$ cat src/rtl/branch_cmp_pkg.sv
// Shared types and helpers for the pipelined branch comparator.
package branch_cmp_pkg;

  localparam int CMP_WIDTH_DEFAULT = 32;
  localparam int CMP_CHUNK_DEFAULT = 4;

  // funct3 encodings of the RV32I branch conditions
  typedef enum logic [2:0] {
    OP_EQ   = 3'b000,
    OP_NE   = 3'b001,
    OP_RSV2 = 3'b010,
    OP_RSV3 = 3'b011,
    OP_LT   = 3'b100,
    OP_GE   = 3'b101,
    OP_LTU  = 3'b110,
    OP_GEU  = 3'b111
  } cmp_op_e;

  // Bit n set means funct3 value n is reserved (never taken)
  localparam logic [7:0] CMP_RESERVED = 8'b0000_1100;

  function automatic logic cmp_taken(input logic [2:0] op, input logic lt, input logic eq);
    logic t;
    t = 1'b0;
    if (!CMP_RESERVED[op]) begin
      case (cmp_op_e'(op))
        OP_EQ:          t = eq;
        OP_NE:          t = ~eq;
        OP_LT, OP_LTU:  t = lt;
        OP_GE, OP_GEU:  t = ~lt;
        default:        t = 1'b0;
      endcase
    end
    return t;
  endfunction

endpackage

$ cat src/rtl/branch_cmp_pipe_slice.sv
// One CHUNK-wide slice of the unsigned magnitude cascade; the local slice
// result overrides the cascade coming from less significant slices.
module cmp_slice #(
  parameter int CHUNK = 4
) (
  input  logic [CHUNK-1:0] a,
  input  logic [CHUNK-1:0] b,
  input  logic             ltIn,
  input  logic             eqIn,
  output logic             ltOut,
  output logic             eqOut
);

  logic sliceLt;
  logic sliceEq;

  // local compare merged with the incoming cascade
  always_comb begin
    sliceLt = (a < b);
    sliceEq = (a == b);
    ltOut   = sliceLt | (sliceEq & ltIn);
    eqOut   = sliceEq & eqIn;
  end

endmodule

$ cat src/rtl/branch_cmp_pipe.sv
// Pipelined RV32I branch comparator (EQ/NE/LT/GE/LTU/GEU) with valid/ready
// handshake and a single global stall. Optional BRANCH_CMP_FLUSH_EN adds
// i_flush to kill all in-flight compares.
module branch_cmp_pipe
  import branch_cmp_pkg::*;
#(
  parameter int WIDTH  = CMP_WIDTH_DEFAULT,
  parameter int CHUNK  = CMP_CHUNK_DEFAULT,
  parameter int STAGES = 2
) (
  input  logic             i_clk,
  input  logic             i_reset,
`ifdef BRANCH_CMP_FLUSH_EN
  input  logic             i_flush,
`endif
  input  logic             i_valid,
  output logic             o_ready,
  input  logic [WIDTH-1:0] i_a,
  input  logic [WIDTH-1:0] i_b,
  input  logic [2:0]       i_op,
  output logic             o_valid,
  input  logic             i_ready,
  output logic             o_taken,
  output logic             o_lt,
  output logic             o_eq
);

  localparam int NCH = WIDTH / CHUNK;
  localparam int GRP = (NCH + STAGES - 1) / STAGES;

  logic flush;
  logic adv;
  logic en;

`ifdef BRANCH_CMP_FLUSH_EN
  assign flush = i_flush;
`else
  assign flush = 1'b0;
`endif

  // Stage-boundary signals: index s feeds stage s
  logic             vldB  [STAGES];
  logic             ltB   [STAGES];
  logic             eqB   [STAGES];
  logic             aSgnB [STAGES];
  logic             bSgnB [STAGES];
  logic [2:0]       opB   [STAGES];
  logic [WIDTH-1:0] aBus  [STAGES];
  logic [WIDTH-1:0] bBus  [STAGES];

  logic vldOut;
  logic takenOut;
  logic ltOut;
  logic eqOut;

  assign adv     = ~vldOut | i_ready;
  assign en      = adv | flush;
  assign o_ready = adv | flush;
  assign o_valid = vldOut;
  assign o_taken = takenOut;
  assign o_lt    = ltOut;
  assign o_eq    = eqOut;

  assign vldB[0]  = i_valid;
  assign ltB[0]   = 1'b0;
  assign eqB[0]   = 1'b1;
  assign aSgnB[0] = i_a[WIDTH-1];
  assign bSgnB[0] = i_b[WIDTH-1];
  assign opB[0]   = i_op;
  assign aBus[0]  = i_a;
  assign bBus[0]  = i_b;

  for (genvar s = 0; s < STAGES; s++) begin : gStage
    localparam int LO   = (s * GRP < NCH) ? s * GRP : NCH;
    localparam int HI   = ((s + 1) * GRP < NCH) ? (s + 1) * GRP : NCH;
    localparam int KEEP = HI * CHUNK;

    logic [GRP:0] ltC;
    logic [GRP:0] eqC;

    assign ltC[0] = ltB[s];
    assign eqC[0] = eqB[s];

    for (genvar j = 0; j < GRP; j++) begin : gSlice
      if (LO + j < HI) begin : gOn
        cmp_slice #(.CHUNK(CHUNK)) uSlice (
          .a     (aBus[s][(LO + j) * CHUNK +: CHUNK]),
          .b     (bBus[s][(LO + j) * CHUNK +: CHUNK]),
          .ltIn  (ltC[j]),
          .eqIn  (eqC[j]),
          .ltOut (ltC[j + 1]),
          .eqOut (eqC[j + 1])
        );
      end else begin : gPass
        assign ltC[j + 1] = ltC[j];
        assign eqC[j + 1] = eqC[j];
      end
    end

    if (s < STAGES - 1) begin : gMid
      logic       vldQ;
      logic       ltQ;
      logic       eqQ;
      logic       aSgnQ;
      logic       bSgnQ;
      logic [2:0] opQ;

      // cascade state register; valid clears on reset or flush
      always_ff @(posedge i_clk) begin
        if (i_reset)    vldQ <= 1'b0;
        else if (flush) vldQ <= 1'b0;
        else if (adv)   vldQ <= vldB[s];
        if (en) begin
          ltQ   <= ltC[GRP];
          eqQ   <= eqC[GRP];
          opQ   <= opB[s];
          aSgnQ <= aSgnB[s];
          bSgnQ <= bSgnB[s];
        end
      end

      assign vldB[s + 1]  = vldQ;
      assign ltB[s + 1]   = ltQ;
      assign eqB[s + 1]   = eqQ;
      assign opB[s + 1]   = opQ;
      assign aSgnB[s + 1] = aSgnQ;
      assign bSgnB[s + 1] = bSgnQ;

      if (KEEP < WIDTH) begin : gKeep
        logic [WIDTH-1:KEEP] aQ;
        logic [WIDTH-1:KEEP] bQ;

        // only operand bits still to be compared travel downstream
        always_ff @(posedge i_clk) begin
          if (en) begin
            aQ <= aBus[s][WIDTH-1:KEEP];
            bQ <= bBus[s][WIDTH-1:KEEP];
          end
        end

        assign aBus[s + 1] = {aQ, {KEEP{1'b0}}};
        assign bBus[s + 1] = {bQ, {KEEP{1'b0}}};
      end else begin : gDone
        assign aBus[s + 1] = '0;
        assign bBus[s + 1] = '0;
      end
    end else begin : gLast
      logic ult;
      logic slt;
      logic ltSel;

      // signedness fix-up: differing sign bits decide the signed order
      always_comb begin
        ult   = ltC[GRP];
        slt   = (aSgnB[s] ^ bSgnB[s]) ? aSgnB[s] : ult;
        ltSel = opB[s][1] ? ult : slt;
      end

      // registered result stage
      always_ff @(posedge i_clk) begin
        if (i_reset) begin
          vldOut   <= 1'b0;
          takenOut <= 1'b0;
          ltOut    <= 1'b0;
          eqOut    <= 1'b0;
        end else begin
          if (flush)    vldOut <= 1'b0;
          else if (adv) vldOut <= vldB[s];
          if (en) begin
            takenOut <= cmp_taken(opB[s], ltSel, eqC[GRP]);
            ltOut    <= ltSel;
            eqOut    <= eqC[GRP];
          end
        end
      end
    end
  end

endmodule

$ cat config.mk
export PLATFORM = ihp-sg13g2
export DESIGN_NAME = branch_cmp_pipe
export DESIGN_NICKNAME = d
export VERILOG_FILES = /design/src/rtl/branch_cmp_pkg.sv /design/src/rtl/branch_cmp_pipe_slice.sv /design/src/rtl/branch_cmp_pipe.sv
export SDC_FILE = /design/constraint.sdc
export NUM_CORES = 1
export LEC_CHECK = 0
export ABC_AREA = 1
export ABC_CLOCK_PERIOD_IN_PS = 1750
export BUFFER_PORTS_ARGS = -buffer_cell sg13g2_buf_2
export CAP_MARGIN = 20
export CORE_AREA = 18 18 134 137
export CTS_CLUSTER_SIZE = 8
export DETAILED_ROUTE_END_ITERATION = 16
export DIE_AREA = 0 0 152 155
export HOLD_SLACK_MARGIN = 0.02
export PLACE_DENSITY = 0.62
export SLEW_MARGIN = 0
export SYNTH_ARGS = -nofsm -noshare
export SYNTH_HDL_FRONTEND = slang
export SYNTH_SLANG_ARGS = --single-unit
$ cat constraint.sdc
create_clock -name i_clk -period 1.75 [get_ports i_clk]
set_input_delay 0.35 -clock i_clk [delete_from_list [all_inputs] [get_ports i_clk]]
set_output_delay 0.35 -clock i_clk [all_outputs]
set_load 0.01 [all_outputs]
# [Word level (Yosys, flattened, before mapping)]
# Memories as Yosys holds them, arrays and structs flattened. A register that Yosys moved wholly into a read port is not among the register bits.
# Cells that the tools add are included.
[op_classes] n_reduce_logical=3 order_cmp=9 bitwise=26 n_eq_ne=13 muxes=6
[op_table] op="4-bit == test" n=8
[op_table] op="4-bit less-than comparator" n=8
[op_table] op="1-bit AND" n=14
[op_table] op="3-bit == test, second input constant" n=4
[op_table] op="1-bit OR" n=8
[op_table] op="3-bit by 4-bit less-than comparator with 1-bit output, second input constant" n=1
[op_table] op="1-bit two-way mux" n=4
[op_table] op="1-bit case mux with 4 select lines" n=1
[op_table] op="2-bit OR reduction" n=2
[op_table] op="3-bit by 1-bit == test with 1-bit output, second input constant" n=1
[op_table] op="3-bit logical NOT" n=1
[op_table] op="3-bit two-way mux" n=1
[op_table] op="1-bit inverter" n=3
[op_table] op="1-bit XOR" n=1
[word_totals] output_inout_bits=5 reg_bits=44 word_cells=70 n_memories=1 rom_bits=8 in_bits=71
[memory_table] name="(no name shown)" depth=8 word_bits=1 rd=1 rd_ports_with_merged_regs=1 wr=0 line="branch_cmp_pkg.sv:25" rtl="if (!CMP_RESERVED[op]) begin"

# [Depth between registers and ports, before layout]
# Gate-level depths: netlist (run 1).
[logic_depth] word_depth=14 depth_mapped=17 depth_no_buf=17

# [By module]
# From an unflattened synthesis (run 1), not the netlist that was laid out.
[hier_totals] hier_cells=339 area_unflattened_um2=5082.1
[by_module_without_submodules] mod="branch_cmp_pipe" area_per_inst_um2=3296.8 n_inst=1 seq_area_each_um2=2106.5 cells_per_inst=123
[by_module_without_submodules] mod="cmp_slice" area_per_inst_um2=223.2 n_inst=8 seq_area_each_um2=0.0 cells_per_inst=27

# [Least setup slack after synthesis (run 1)]
# Ideal clock, no wire load.
[synth_timing] path_kind="input to register" start="input port i_b[7]" end="register gStage[0].gMid.ltQ" cell_stages=11 path_buffers=0 setup_ps=128 required_ps=1622 path_slack_ps=608 arrival_time_ps=1014 cell_sequence="inv_1 > nand2_1 > o21ai_1 > nor3_1 > and3_1 > nand4_1 > nand2_1 > nand2_1 > nand2_1 > nand2_1 > a22oi_1"
[synth_via] elab_chain_cells=7 word_cells_on_any_way=8 classes_between="order compare (1); eq/ne (1); bitwise (6)"
[synth_lines] item="start: declaration" line="branch_cmp_pipe.sv:19" rtl="input logic [WIDTH-1:0] i_b,"
[synth_lines] item="branches (longest 2 deep; another with 4-bit less-than comparator)"
[synth_lines] item="1-bit OR *" line="branch_cmp_pipe_slice.sv:21" rtl="ltOut = sliceLt | (sliceEq & ltIn);"
[synth_lines] item="1-bit AND *" line="branch_cmp_pipe_slice.sv:21"
[synth_lines] item="1-bit OR *" line="branch_cmp_pipe_slice.sv:21"
[synth_lines] item="1-bit AND *" line="branch_cmp_pipe_slice.sv:21"
[synth_lines] item="1-bit OR *" line="branch_cmp_pipe_slice.sv:21"
[synth_lines] item="end signal: assignment" line="branch_cmp_pipe.sv:114" rtl="ltQ <= ltC[GRP];"
[synth_lines] item="end: declaration" line="branch_cmp_pipe.sv:102" rtl="logic ltQ;"
# Mark *: on every way between the ends.
# A chain may end at the register's enable or synchronous reset.

# [Final worst setup path (run 1)]
[layout_timing] start="register vldOut (netlist: o_valid)" end="output port o_ready"
[layout_via] elab_chain_cells=2
[layout_lines] item="start: declaration" line="branch_cmp_pipe.sv:51" rtl="logic vldOut;"
[layout_lines] item="start signal: assignment" line="branch_cmp_pipe.sv:168" rtl="else if (adv) vldOut <= vldB[s];"
[layout_lines] item="1-bit inverter" line="branch_cmp_pipe.sv:56" rtl="assign adv = ~vldOut | i_ready;"
[layout_lines] item="1-bit OR" line="branch_cmp_pipe.sv:56"
[layout_lines] item="end: declaration" line="branch_cmp_pipe.sv:17" rtl="output logic o_ready,"
# No other way between the ends.

==> run metrics, run 1 <==
reg2reg path depth=11; number of routed nets with antenna violations=0; initial antenna violation count=0; GRT overflow=0; clock latency at the later pin of the worst-skew pair=230 ps; Unique masters post-synth=27; post-synthesis register bit count=43; skew final=3.17 ps; highest ir drop seen on vdd=4.23 mV; post-place instance area=5630 um2; area occupied by multi-input gates=2050 um2; post-detailed-route wirelength per cell=around 18 um; most common cell after layout, fill and taps aside=buf_2; Final GP Congestion=0.567; startpoint class of the critical path=flip-flop; number of nets in the layout=roughly 540; number of port buffers=75; ratio of cells with drive above 1 in the final layout=28.2%; crit-path max cell delay=between 200 and 300 ps; vias after detailed routing=roughly 2200; total power=2.14 mW; post-route core utilization=42.7%; Total Routing Usage GR=around 5.1%; final number of hold-violating endpoints=0; effective utilization at floorplan=33.9%; Fillers=between 900 and 1000; HPWL Detailed=7240 um; global-route wire length before repair=13600 um; placed insts=roughly 460; layout overhead on the synthesized area=26.0%; cell depth of the worst min-delay path=2; proportion of synthesized chip area in sequential cells=45.9%; # H-tree levels=3; final routed wirelength across all metal layers=8530 um; number of global-route vias before repair=2386; synthesis warning total=1; classification of the worst-slack hold path=in2reg; maximum clock insertion buffer count=2; max-slew violation count=0; Top Ports=between 70 and 80; CP Cell Sequence=nor2b_1 > inv_1 > buf_2; largest fanout on the critical path=7; Final setup viols=0; clock transition time at the flip-flop clock pins of the worst setup and hold paths=40 ps; hold_buf cts=0; cts repair resizes=0; total clock buffers created by CTS=9; non-filler instance count after layout=475; type of the worst setup path=reg2out; vertical die dimension=155 um; diode insertion count for antenna repair=0; total number of clock tree sinks=43; Setup TNS Final=0 ps; highest-count cells in the layout ignoring fill and taps=buf_2 (75), nor2_1 (65), inv_1 (46); data arrival time at the worst-slack endpoint=970 ps; number of vias per cell=4.70; highest clock rate=759 MHz; Starting DRT DRC Count=78; max-fanout violation count=0; minimum clock period after layout=1320 ps; max cap viols=0; reported leakage power=498 nW; Die Area=23600 um2; row count=31; number of setup buffers added after CTS=0; clock tree from TritonCTS=done; Mean Syn Cell Area=13.6 um2; power density over cell area=370 nW/um2; Seq. cell area=2110 um2; Final Cycle Share=75.3%; Slew @ Worst Pin=around 260 ps; tapcells inserted=0; floorplan die width=152 um; Floorplan Core Area=13600 um2; slew margin rel.=89.8%; CP max-delay cell=nor2b_1; required time worst endpoint=1400 ps; DRC violation count after routing=0; Gate Count Post-Synth=337; cell area after technology mapping=~4600 um2; result of the run=completed; sort of element at the end of the critical path=output pin; Pre-Repair DR Iteration Count=4; pin count of the biggest net entering global routing=9; final non-filler cell area=5790 um2; unrepaired setup endpoints after global routing=no; clock tree root buffer cell=buf_4
[synthesized netlist by cell type]
master | count | area [um2]
a21o_1 | 1 | 12.7
a21oi_1 | 34 | 308
a21oi_2 | 2 | 29.0
a22oi_1 | 10 | 108
and3_1 | 2 | 25.4
buf_1 | 8 | 58.1
dfrbpq_1 | 43 | 2110
inv_1 | 41 | 223
inv_2 | 16 | 116
inv_4 | 3 | 32.7
mux2_1 | 5 | 90.7
nand2_1 | 29 | 210
nand2_2 | 11 | 120
nand2b_1 | 5 | 45.4
nand3_1 | 10 | 90.7
nand4_1 | 1 | 10.9
nor2_1 | 65 | 472
nor2_2 | 16 | 174
nor2b_1 | 3 | 27.2
nor3_1 | 5 | 45.4
nor3_2 | 2 | 32.7
nor4_1 | 1 | 10.9
o21ai_1 | 17 | 154
or2_1 | 1 | 9.07
tiehi | 1 | 7.26
xnor2_1 | 4 | 58.1
xor2_1 | 1 | 14.5
[cells by family (layout without fill, tap and decap cells)]
family / after synthesis / after routing / share of synthesized area [%]
muxes: 5 / 5 / 1.97
DFF: 43 / 43 / 45.9
xor gates and xnor gates: 5 / 5 / 1.58
AOI/OAI and AO/OA: 64 / 64 / 13.3
and+or+nand+nor: 151 / 151 / 27.7
other: 1 / 43 / 0.158
buffers and inverters: 68 / 164 / 9.36
[through the flow]
step / hold slack [ps] / setup WS [ps]
floorplan: 268 / 608
global placement: 283 / 424
detailed placement: 285 / 337
CTS: 237 / 388
global route: 226 / 287
finish: 250 / 432
[where the power goes]
part	switching [mW]	internal [mW]
clock network	0.231	0.198
logic	0.160	0.136
registers	0.0319	1.38
total	0.424	1.72
[flip-flops by register name, indices dropped and copies added, names as in the netlist, named ones only]
register              cells
gStage.gMid.aSgnQ         1
gStage.gMid.bSgnQ         1
gStage.gMid.eqQ           1
gStage.gMid.gKeep.aQ     15
gStage.gMid.gKeep.bQ     15
gStage.gMid.ltQ           1
gStage.gMid.opQ           3
gStage.gMid.vldQ          1
o_eq                      1
o_lt                      1
o_taken                   1
o_valid                   1
[routing by layer]
layer	wire length (um)	share of wire (%)	vias to the layer above	track usage (%)
Metal5	0	0	-	0
Metal4	13	0.15	0	0
Metal3	3920	46	6	8.46
Metal2	4590	54	899	12.3
Metal1	-	-	1327	-
[worst paths after layout]
check                                                           start                      endpoint  slack (ps)
worst max register to register  gStage[0].gMid.gKeep.bQ[18]$_DFFE_PP_          o_taken$_SDFFE_PP0P_         490
worst min register to register           gStage[0].gMid.eqQ$_DFFE_PP_  gStage[0].gMid.eqQ$_DFFE_PP_         300
worst max-delay path                             o_valid$_SDFFE_PP0P_                       o_ready         430
worst min-delay path                                          i_reset          o_taken$_SDFFE_PP0P_         250
[critical path: cells and delay by family (launching register included)]
family        cells  cell delay (ps)
flops             1              180
buf+inv           2              310
simple gates      1              250
[layout make-up]
cell class                 instances  area share [%]
clock inverter                     5           0.470
sequential                        43            36.4
timing repair buffer              90            13.6
tie                               43            5.39
clock buffer                       9            2.26
multi-input combinational        225            35.4
inverter                          60            6.43
(Power assumes the default switching activity.)
==> inputs of run 2 (changes only) <==
ABC_CLOCK_PERIOD_IN_PS = 1200   (was 1750)
PLACE_DENSITY = 0.64   (was 0.62)
clock period = 1.2 ns   (was 1.75 ns; I/O delays follow)
==> run metrics, run 2 (synthesis gave the netlist of run 1 again) <==
kind of cell with the highest combined delay on the critical path=simple AND/OR/NAND/NOR gates; crit-path max cell delay=190 ps (-60 ps); post-detailed-route wirelength per cell=17.5 um (-2.4%); clock tree from TritonCTS=done; power density over cell area=528 nW/um2 (+43%); CP max-delay cell=dfrbpq_2; Pre-Repair DR Iteration Count=4 (unchanged); highest clock rate=820 MHz; HPWL Detailed=7340 um (+1.4%); combinational cell fraction of total power=14.6% (+0.8 points); pin count of the biggest net entering global routing=9 (unchanged); highest-count cells in the layout ignoring fill and taps=buf_2 (81), nor2_1 (63), inv_1 (46); max cap viols=0 (unchanged); classification of the worst-slack hold path=in2reg; highest ir drop seen on vdd=6.71 mV (+59%); reported leakage power=497 nW (-0.28%); layout overhead on the synthesized area=30.1%; GRT overflow=0 (unchanged); DRC violation count after routing=0 (unchanged); max-fanout violation count=0 (unchanged); row count=31 (unchanged); reg2reg path depth=17 (+6); most common cell after layout, fill and taps aside=buf_2; hold_ws=132 ps (-118 ps); vertical die dimension=155 um (unchanged); floorplan die width=152 um (unchanged); Final setup viols=1 (+1); CP bufs+invs=1 (-1); non-filler instance count after layout=491 (+3.4%); clock group share of total power=19.7% (-0.4 points); Starting DRT DRC Count=103 (+32%); clock latency at the later pin of the worst-skew pair=230 ps (about the same); global-route wire length before repair=13800 um (+1.6%); Switching Fraction=19.8% (about the same); cell depth of the worst min-delay path=2 (unchanged); Final GP Congestion=0.567 (about the same); Regs by FF count=gStage.gMid.gKeep.aQ: 15 flops, gStage.gMid.gKeep.bQ: 15 flops, gStage.gMid.opQ: 3 flops; diode insertion count for antenna repair=0 (unchanged); Slew @ Worst Pin=206 ps (-49.8 ps); violated checks=negative setup slack; tapcells inserted=0 (unchanged); final number of hold-violating endpoints=0 (unchanged); required time worst endpoint=1320 ps (-80 ps); initial antenna violation count=0 (unchanged); minimum clock period after layout=1220 ps; number of global-route vias before repair=2487 (+4.2%); number of routed nets with antenna violations=0 (unchanged); slew margin rel.=91.8% (+2.0 points); CP Cell Sequence=inv_2 > nor2_1 > nor2_2 > nand2_1 > nor2_2 > nand3_1 > nand2_1 > nand2_1 > nand2_2 > nand2_2 > nand2_2 > nand2_2 > nand2_2 > nand2_2 > nand3_1 > nand2_2 > a21oi_2; clock transition time at the flip-flop clock pins of the worst setup and hold paths=50 ps (about the same); worst-case setup margin in the final layout=-19.7 ps (-452 ps); total number of clock tree sinks=43 (unchanged); number of vias per cell=4.71 (+0.21%); # H-tree levels=3 (unchanged); skew final=2.47 ps (-0.692 ps); startpoint class of the critical path=flip-flop; hold_buf cts=0 (unchanged); Fillers=866 (-5.6%); Total Routing Usage GR=5.22% (+0.15 points); power dissipated by switching net loads=0.625 mW (+47%); clock tree root buffer cell=buf_4; vias after detailed routing=2312 (+3.6%); internal portion of total power=2.53 mW (+48%); Top Ports=76 (unchanged); result of the run=complete, but fails checks; ratio of cells with drive above 1 in the final layout=31.8% (+3.6 points); largest fanout on the critical path=2 (-5); most frequent cell on the critical path=nand2_2; final routed wirelength across all metal layers=8600 um (+0.87%); Levels on crit path=17 (+14); unrepaired setup endpoints after global routing=yes; sequential power share=65.7% (-0.4 points); total clock buffers created by CTS=9 (unchanged); maximum clock insertion buffer count=2 (unchanged); number of port buffers=75 (unchanged); data arrival time at the worst-slack endpoint=1340 ps (+370 ps); max-slew violation count=0 (unchanged); placed insts=476 (+3.3%); Die Area=23600 um2 (unchanged); type of the worst setup path=reg2reg; effective utilization at floorplan=33.9% (unchanged); number of nets in the layout=559 (+2.9%); Setup TNS Final=-19.7 ps (-19.7 ps); Final Cycle Share=102%; Floorplan Core Area=13600 um2 (unchanged); sort of element at the end of the critical path=flip-flop
-- run 2: changes by cell type in the layout (fill, tap and decap cells not counted), sizes merged --
cell and delta:
buf +16
-- run 2: cell type report --
cell class	count	area, um2	area share [%]
clock inverter	5	27.2	0.455
multi-input combinational	225	2060	34.5
sequential	43	2130	35.6
timing repair buffer	106	949	15.9
inverter	60	372	6.22
tie	43	312	5.22
clock buffer	9	131	2.19
-- run 2: power by group through the flow --
stage | sequential, mW | clock (mW) | combinational [mW]
2_1_floorplan | 2.08 | 0 | 0.286
3_3_place_gp | 2.08 | 0 | 0.450
3_5_place_dp | 2.08 | 0 | 0.457
4_1_cts | 2.07 | 0.648 | 0.459
5_1_grt | 2.08 | 0.707 | 0.527
6_report | 2.07 | 0.622 | 0.462
-- run 2: final timing paths --
path / start / end / slack [ps]
hold / removal: i_reset / o_taken$_SDFFE_PP0P_ / 130
setup / recovery: gStage[0].gMid.gKeep.bQ[20]$_DFFE_PP_ / o_taken$_SDFFE_PP0P_ / -20
hold reg to reg: gStage[0].gMid.vldQ$_SDFFE_PP0P_ / gStage[0].gMid.vldQ$_SDFFE_PP0P_ / 290
setup reg to reg: gStage[0].gMid.gKeep.bQ[20]$_DFFE_PP_ / o_taken$_SDFFE_PP0P_ / -20
-- run 2: repair_timing --
action / in CTS / in global routing
hold endpoints to repair: 0 / 0
gates resized for setup: 4 / 11
pin swaps: 2 / 3
setup buffers: 0 / 1
setup endpoints to repair: 2 / 2
-- run 2: per-stage QoR --
stage,power (mW),setup slack [ps],area [um2],utilization [%]
2_1_floorplan,2.36,108,4900,-
3_3_place_gp,2.53,0.269,5780,42.6
3_5_place_dp,2.54,-31.0,5780,42.6
4_1_cts,3.17,-36.2,5950,43.9
5_1_grt,3.32,-136,5980,44.1
6_report,3.16,-19.7,5980,44.1
-- run 2: per-layer routing --
layer | vias up | wire length, um | share of wire, % | track usage, %
Metal5 | - | 0 | 0 | 0
Metal1 | 1354 | - | - | -
Metal4 | 0 | 49 | 0.57 | 0
Metal3 | 18 | 3950 | 46 | 8.85
Metal2 | 940 | 4600 | 53 | 12.5
-- run 2: worst reg2reg max path, stage by stage (launching register included) --
cell,delay [ps]
dfrbpq_2,190
inv_2,30
nor2_1,40
nor2_2,70
nand2_1,60
nor2_2,100
nand3_1,80
nand2_1,50
nand2_1,60
nand2_2,40
nand2_2,40
nand2_2,30
nand2_2,50
nand2_2,40
nand2_2,40
nand3_1,50
nand2_2,50
a21oi_2,50
==> inputs of run 3 (changes only) <==
ABC_CLOCK_PERIOD_IN_PS = 1300   (was 1200)
PLACE_DENSITY = 0.62   (was 0.64)
SLEW_MARGIN = 15   (was 0)
clock period = 1.3 ns   (was 1.2 ns; I/O delays follow)
==> run metrics, run 3 (synthesis gave the netlist of run 1 again) <==
clock latency at the later pin of the worst-skew pair=230 ps (about the same); number of vias per cell=4.79 (+1.7%); required time worst endpoint=1420 ps (+100 ps); Floorplan Core Area=13600 um2 (unchanged); Top Ports=76 (unchanged); minimum clock period after layout=1210 ps (-6.74 ps); final routed wirelength across all metal layers=8760 um (+1.9%); pin count of the biggest net entering global routing=9 (unchanged); Die Area=23600 um2 (unchanged); clock tree from TritonCTS=done; number of routed nets with antenna violations=0 (unchanged); clock group share of total power=19.8% (about the same); Slew @ Worst Pin=259 ps (+53.1 ps); clock transition time at the flip-flop clock pins of the worst setup and hold paths=50 ps (about the same); layout overhead on the synthesized area=28.8%; Pre-Repair DR Iteration Count=4 (unchanged); skew final=2.81 ps (+0.338 ps); Total Routing Usage GR=5.20% (-0.017 points); hold_ws=151 ps (+19.3 ps); post-detailed-route wirelength per cell=18.3 um (+4.2%); result of the run=completed; tapcells inserted=0 (unchanged); data arrival time at the worst-slack endpoint=1330 ps (about the same); classification of the worst-slack hold path=in2reg; Starting DRT DRC Count=109 (+5.8%); most frequent cell on the critical path=nand2_2; GRT overflow=0 (unchanged); number of nets in the layout=548 (-2.0%); ratio of cells with drive above 1 in the final layout=34.2% (+2.4 points); Regs by FF count=gStage.gMid.gKeep.aQ: 15 flops, gStage.gMid.gKeep.bQ: 15 flops, gStage.gMid.opQ: 3 flops; post-route core utilization=43.7% (-0.44 points); Final GP Congestion=0.573 (+0.95%); Switching Fraction=20.0% (+0.18 points); highest ir drop seen on vdd=4.95 mV (-26%); final number of hold-violating endpoints=0 (unchanged); floorplan die width=152 um (unchanged); sort of element at the end of the critical path=flip-flop; number of port buffers=75 (unchanged); max-fanout violation count=0 (unchanged); Fillers=883 (+2.0%); Final Cycle Share=93.3% (-8.3 points); sequential power share=65.7% (about the same); hold_buf cts=0 (unchanged); diode insertion count for antenna repair=0 (unchanged); vias after detailed routing=2299 (-0.56%); reported leakage power=497 nW (about the same); power density over cell area=493 nW/um2 (-6.7%); DRC violation count after routing=0 (unchanged); CP Cell Sequence=inv_2 > nor2_1 > nor2_2 > nand2_2 > nor2_2 > nand2_2 > nor3_2 > nor2b_2 > nand2_2 > nand2_2 > nand2_2 > nand2_2 > nand2_2 > nand2_2 > nand3_1 > nand2_2 > a21oi_2; maximum clock insertion buffer count=2 (unchanged); power dissipated by switching net loads=0.583 mW (-6.7%); total number of clock tree sinks=43 (unchanged); total clock buffers created by CTS=9 (unchanged); highest clock rate=824 MHz (+0.56%); combinational cell fraction of total power=14.5% (about the same); unrepaired setup endpoints after global routing=yes; row count=31 (unchanged); HPWL Detailed=7330 um (about the same); initial antenna violation count=0 (unchanged); Final setup viols=0 (-1); non-filler instance count after layout=480 (-2.2%); Setup TNS Final=0 ps (+19.7 ps); highest-count cells in the layout ignoring fill and taps=buf_2 (77), nor2_1 (59), inv_1 (46); largest fanout on the critical path=2 (unchanged); max-slew violation count=0 (unchanged); most common cell after layout, fill and taps aside=buf_2; effective utilization at floorplan=33.9% (unchanged); vertical die dimension=155 um (unchanged); crit-path max cell delay=200 ps (about the same); # H-tree levels=3 (unchanged); type of the worst setup path=reg2reg; clock tree root buffer cell=buf_4; max cap viols=0 (unchanged); startpoint class of the critical path=flip-flop; internal portion of total power=2.33 mW (-7.8%); placed insts=462 (-2.9%); number of global-route vias before repair=2446 (-1.6%); CP max-delay cell=dfrbpq_2; global-route wire length before repair=13900 um (+0.41%); slew margin rel.=89.7% (-2.1 points)
-- run 3: stage by stage --
step | setup slack (ps) | cell area, um2 | power (mW)
final | 87.0 | 5920 | 2.92
after global routing | -23.7 | 5920 | 3.05
after CTS | 66.2 | 5820 | 2.91
after detailed placement | 58.3 | 5660 | 2.33
after global placement | 70.0 | 5660 | 2.32
after floorplan | 208 | 4900 | 2.18
-- run 3: repair_timing --
action | in CTS | in global routing
endpoints found under the setup margin | 0 | 1
setup buffers | 0 | 4
resized for setup | 0 | 26
-- run 3: power groups by stage --
stage               Combinational, mW  Clock (mW)  Sequential (mW)
floorplan                       0.264           0             1.92
global placement                0.400           0             1.92
detailed placement              0.407           0             1.92
CTS                             0.410       0.596             1.90
global route                    0.482       0.645             1.92
finish                          0.422       0.578             1.92
-- run 3: area by class of cell --
type	count	area, um2	share of cell area (%)
flip-flops and latches	43	2130	36.1
multi-input cells	225	2090	35.3
clock inverters	5	27.2	0.460
inverters	60	372	6.28
tie cells	43	312	5.27
repair buffers	95	853	14.4
clock buffers	9	131	2.21
-- run 3: worst max-delay path, delay by kind of cell, from the launching register on --
kind	cells	cell delay [ps]
DFF	1	200
buffers and inverters	1	30
and+or+nand+nor	15	790
AOI/OAI and AO/OA	1	50
-- run 3: worst paths after layout --
| check | start | end | slack (ps) | cells after the start |
|---|---|---|---|---|
| worst max-delay path | gStage[0].gMid.gKeep.bQ[25]$_DFFE_PP_ | o_taken$_SDFFE_PP0P_ | 90 | 17 |
| worst min-delay path | i_reset | o_taken$_SDFFE_PP0P_ | 150 | 2 |
| worst max register to register | gStage[0].gMid.gKeep.bQ[25]$_DFFE_PP_ | o_taken$_SDFFE_PP0P_ | 90 | 17 |
| worst min register to register | gStage[0].gMid.vldQ$_SDFFE_PP0P_ | o_valid$_SDFFE_PP0P_ | 300 | 2 |
-- run 3: per-layer routing --
metal	vias to the layer above	share of wire, %	global-route usage [%]	wire, um
Metal2	951	55	12.8	4790
Metal4	0	0.30	0	26
Metal1	1339	-	-	-
Metal5	-	0	0	0
Metal3	9	45	8.59	3950
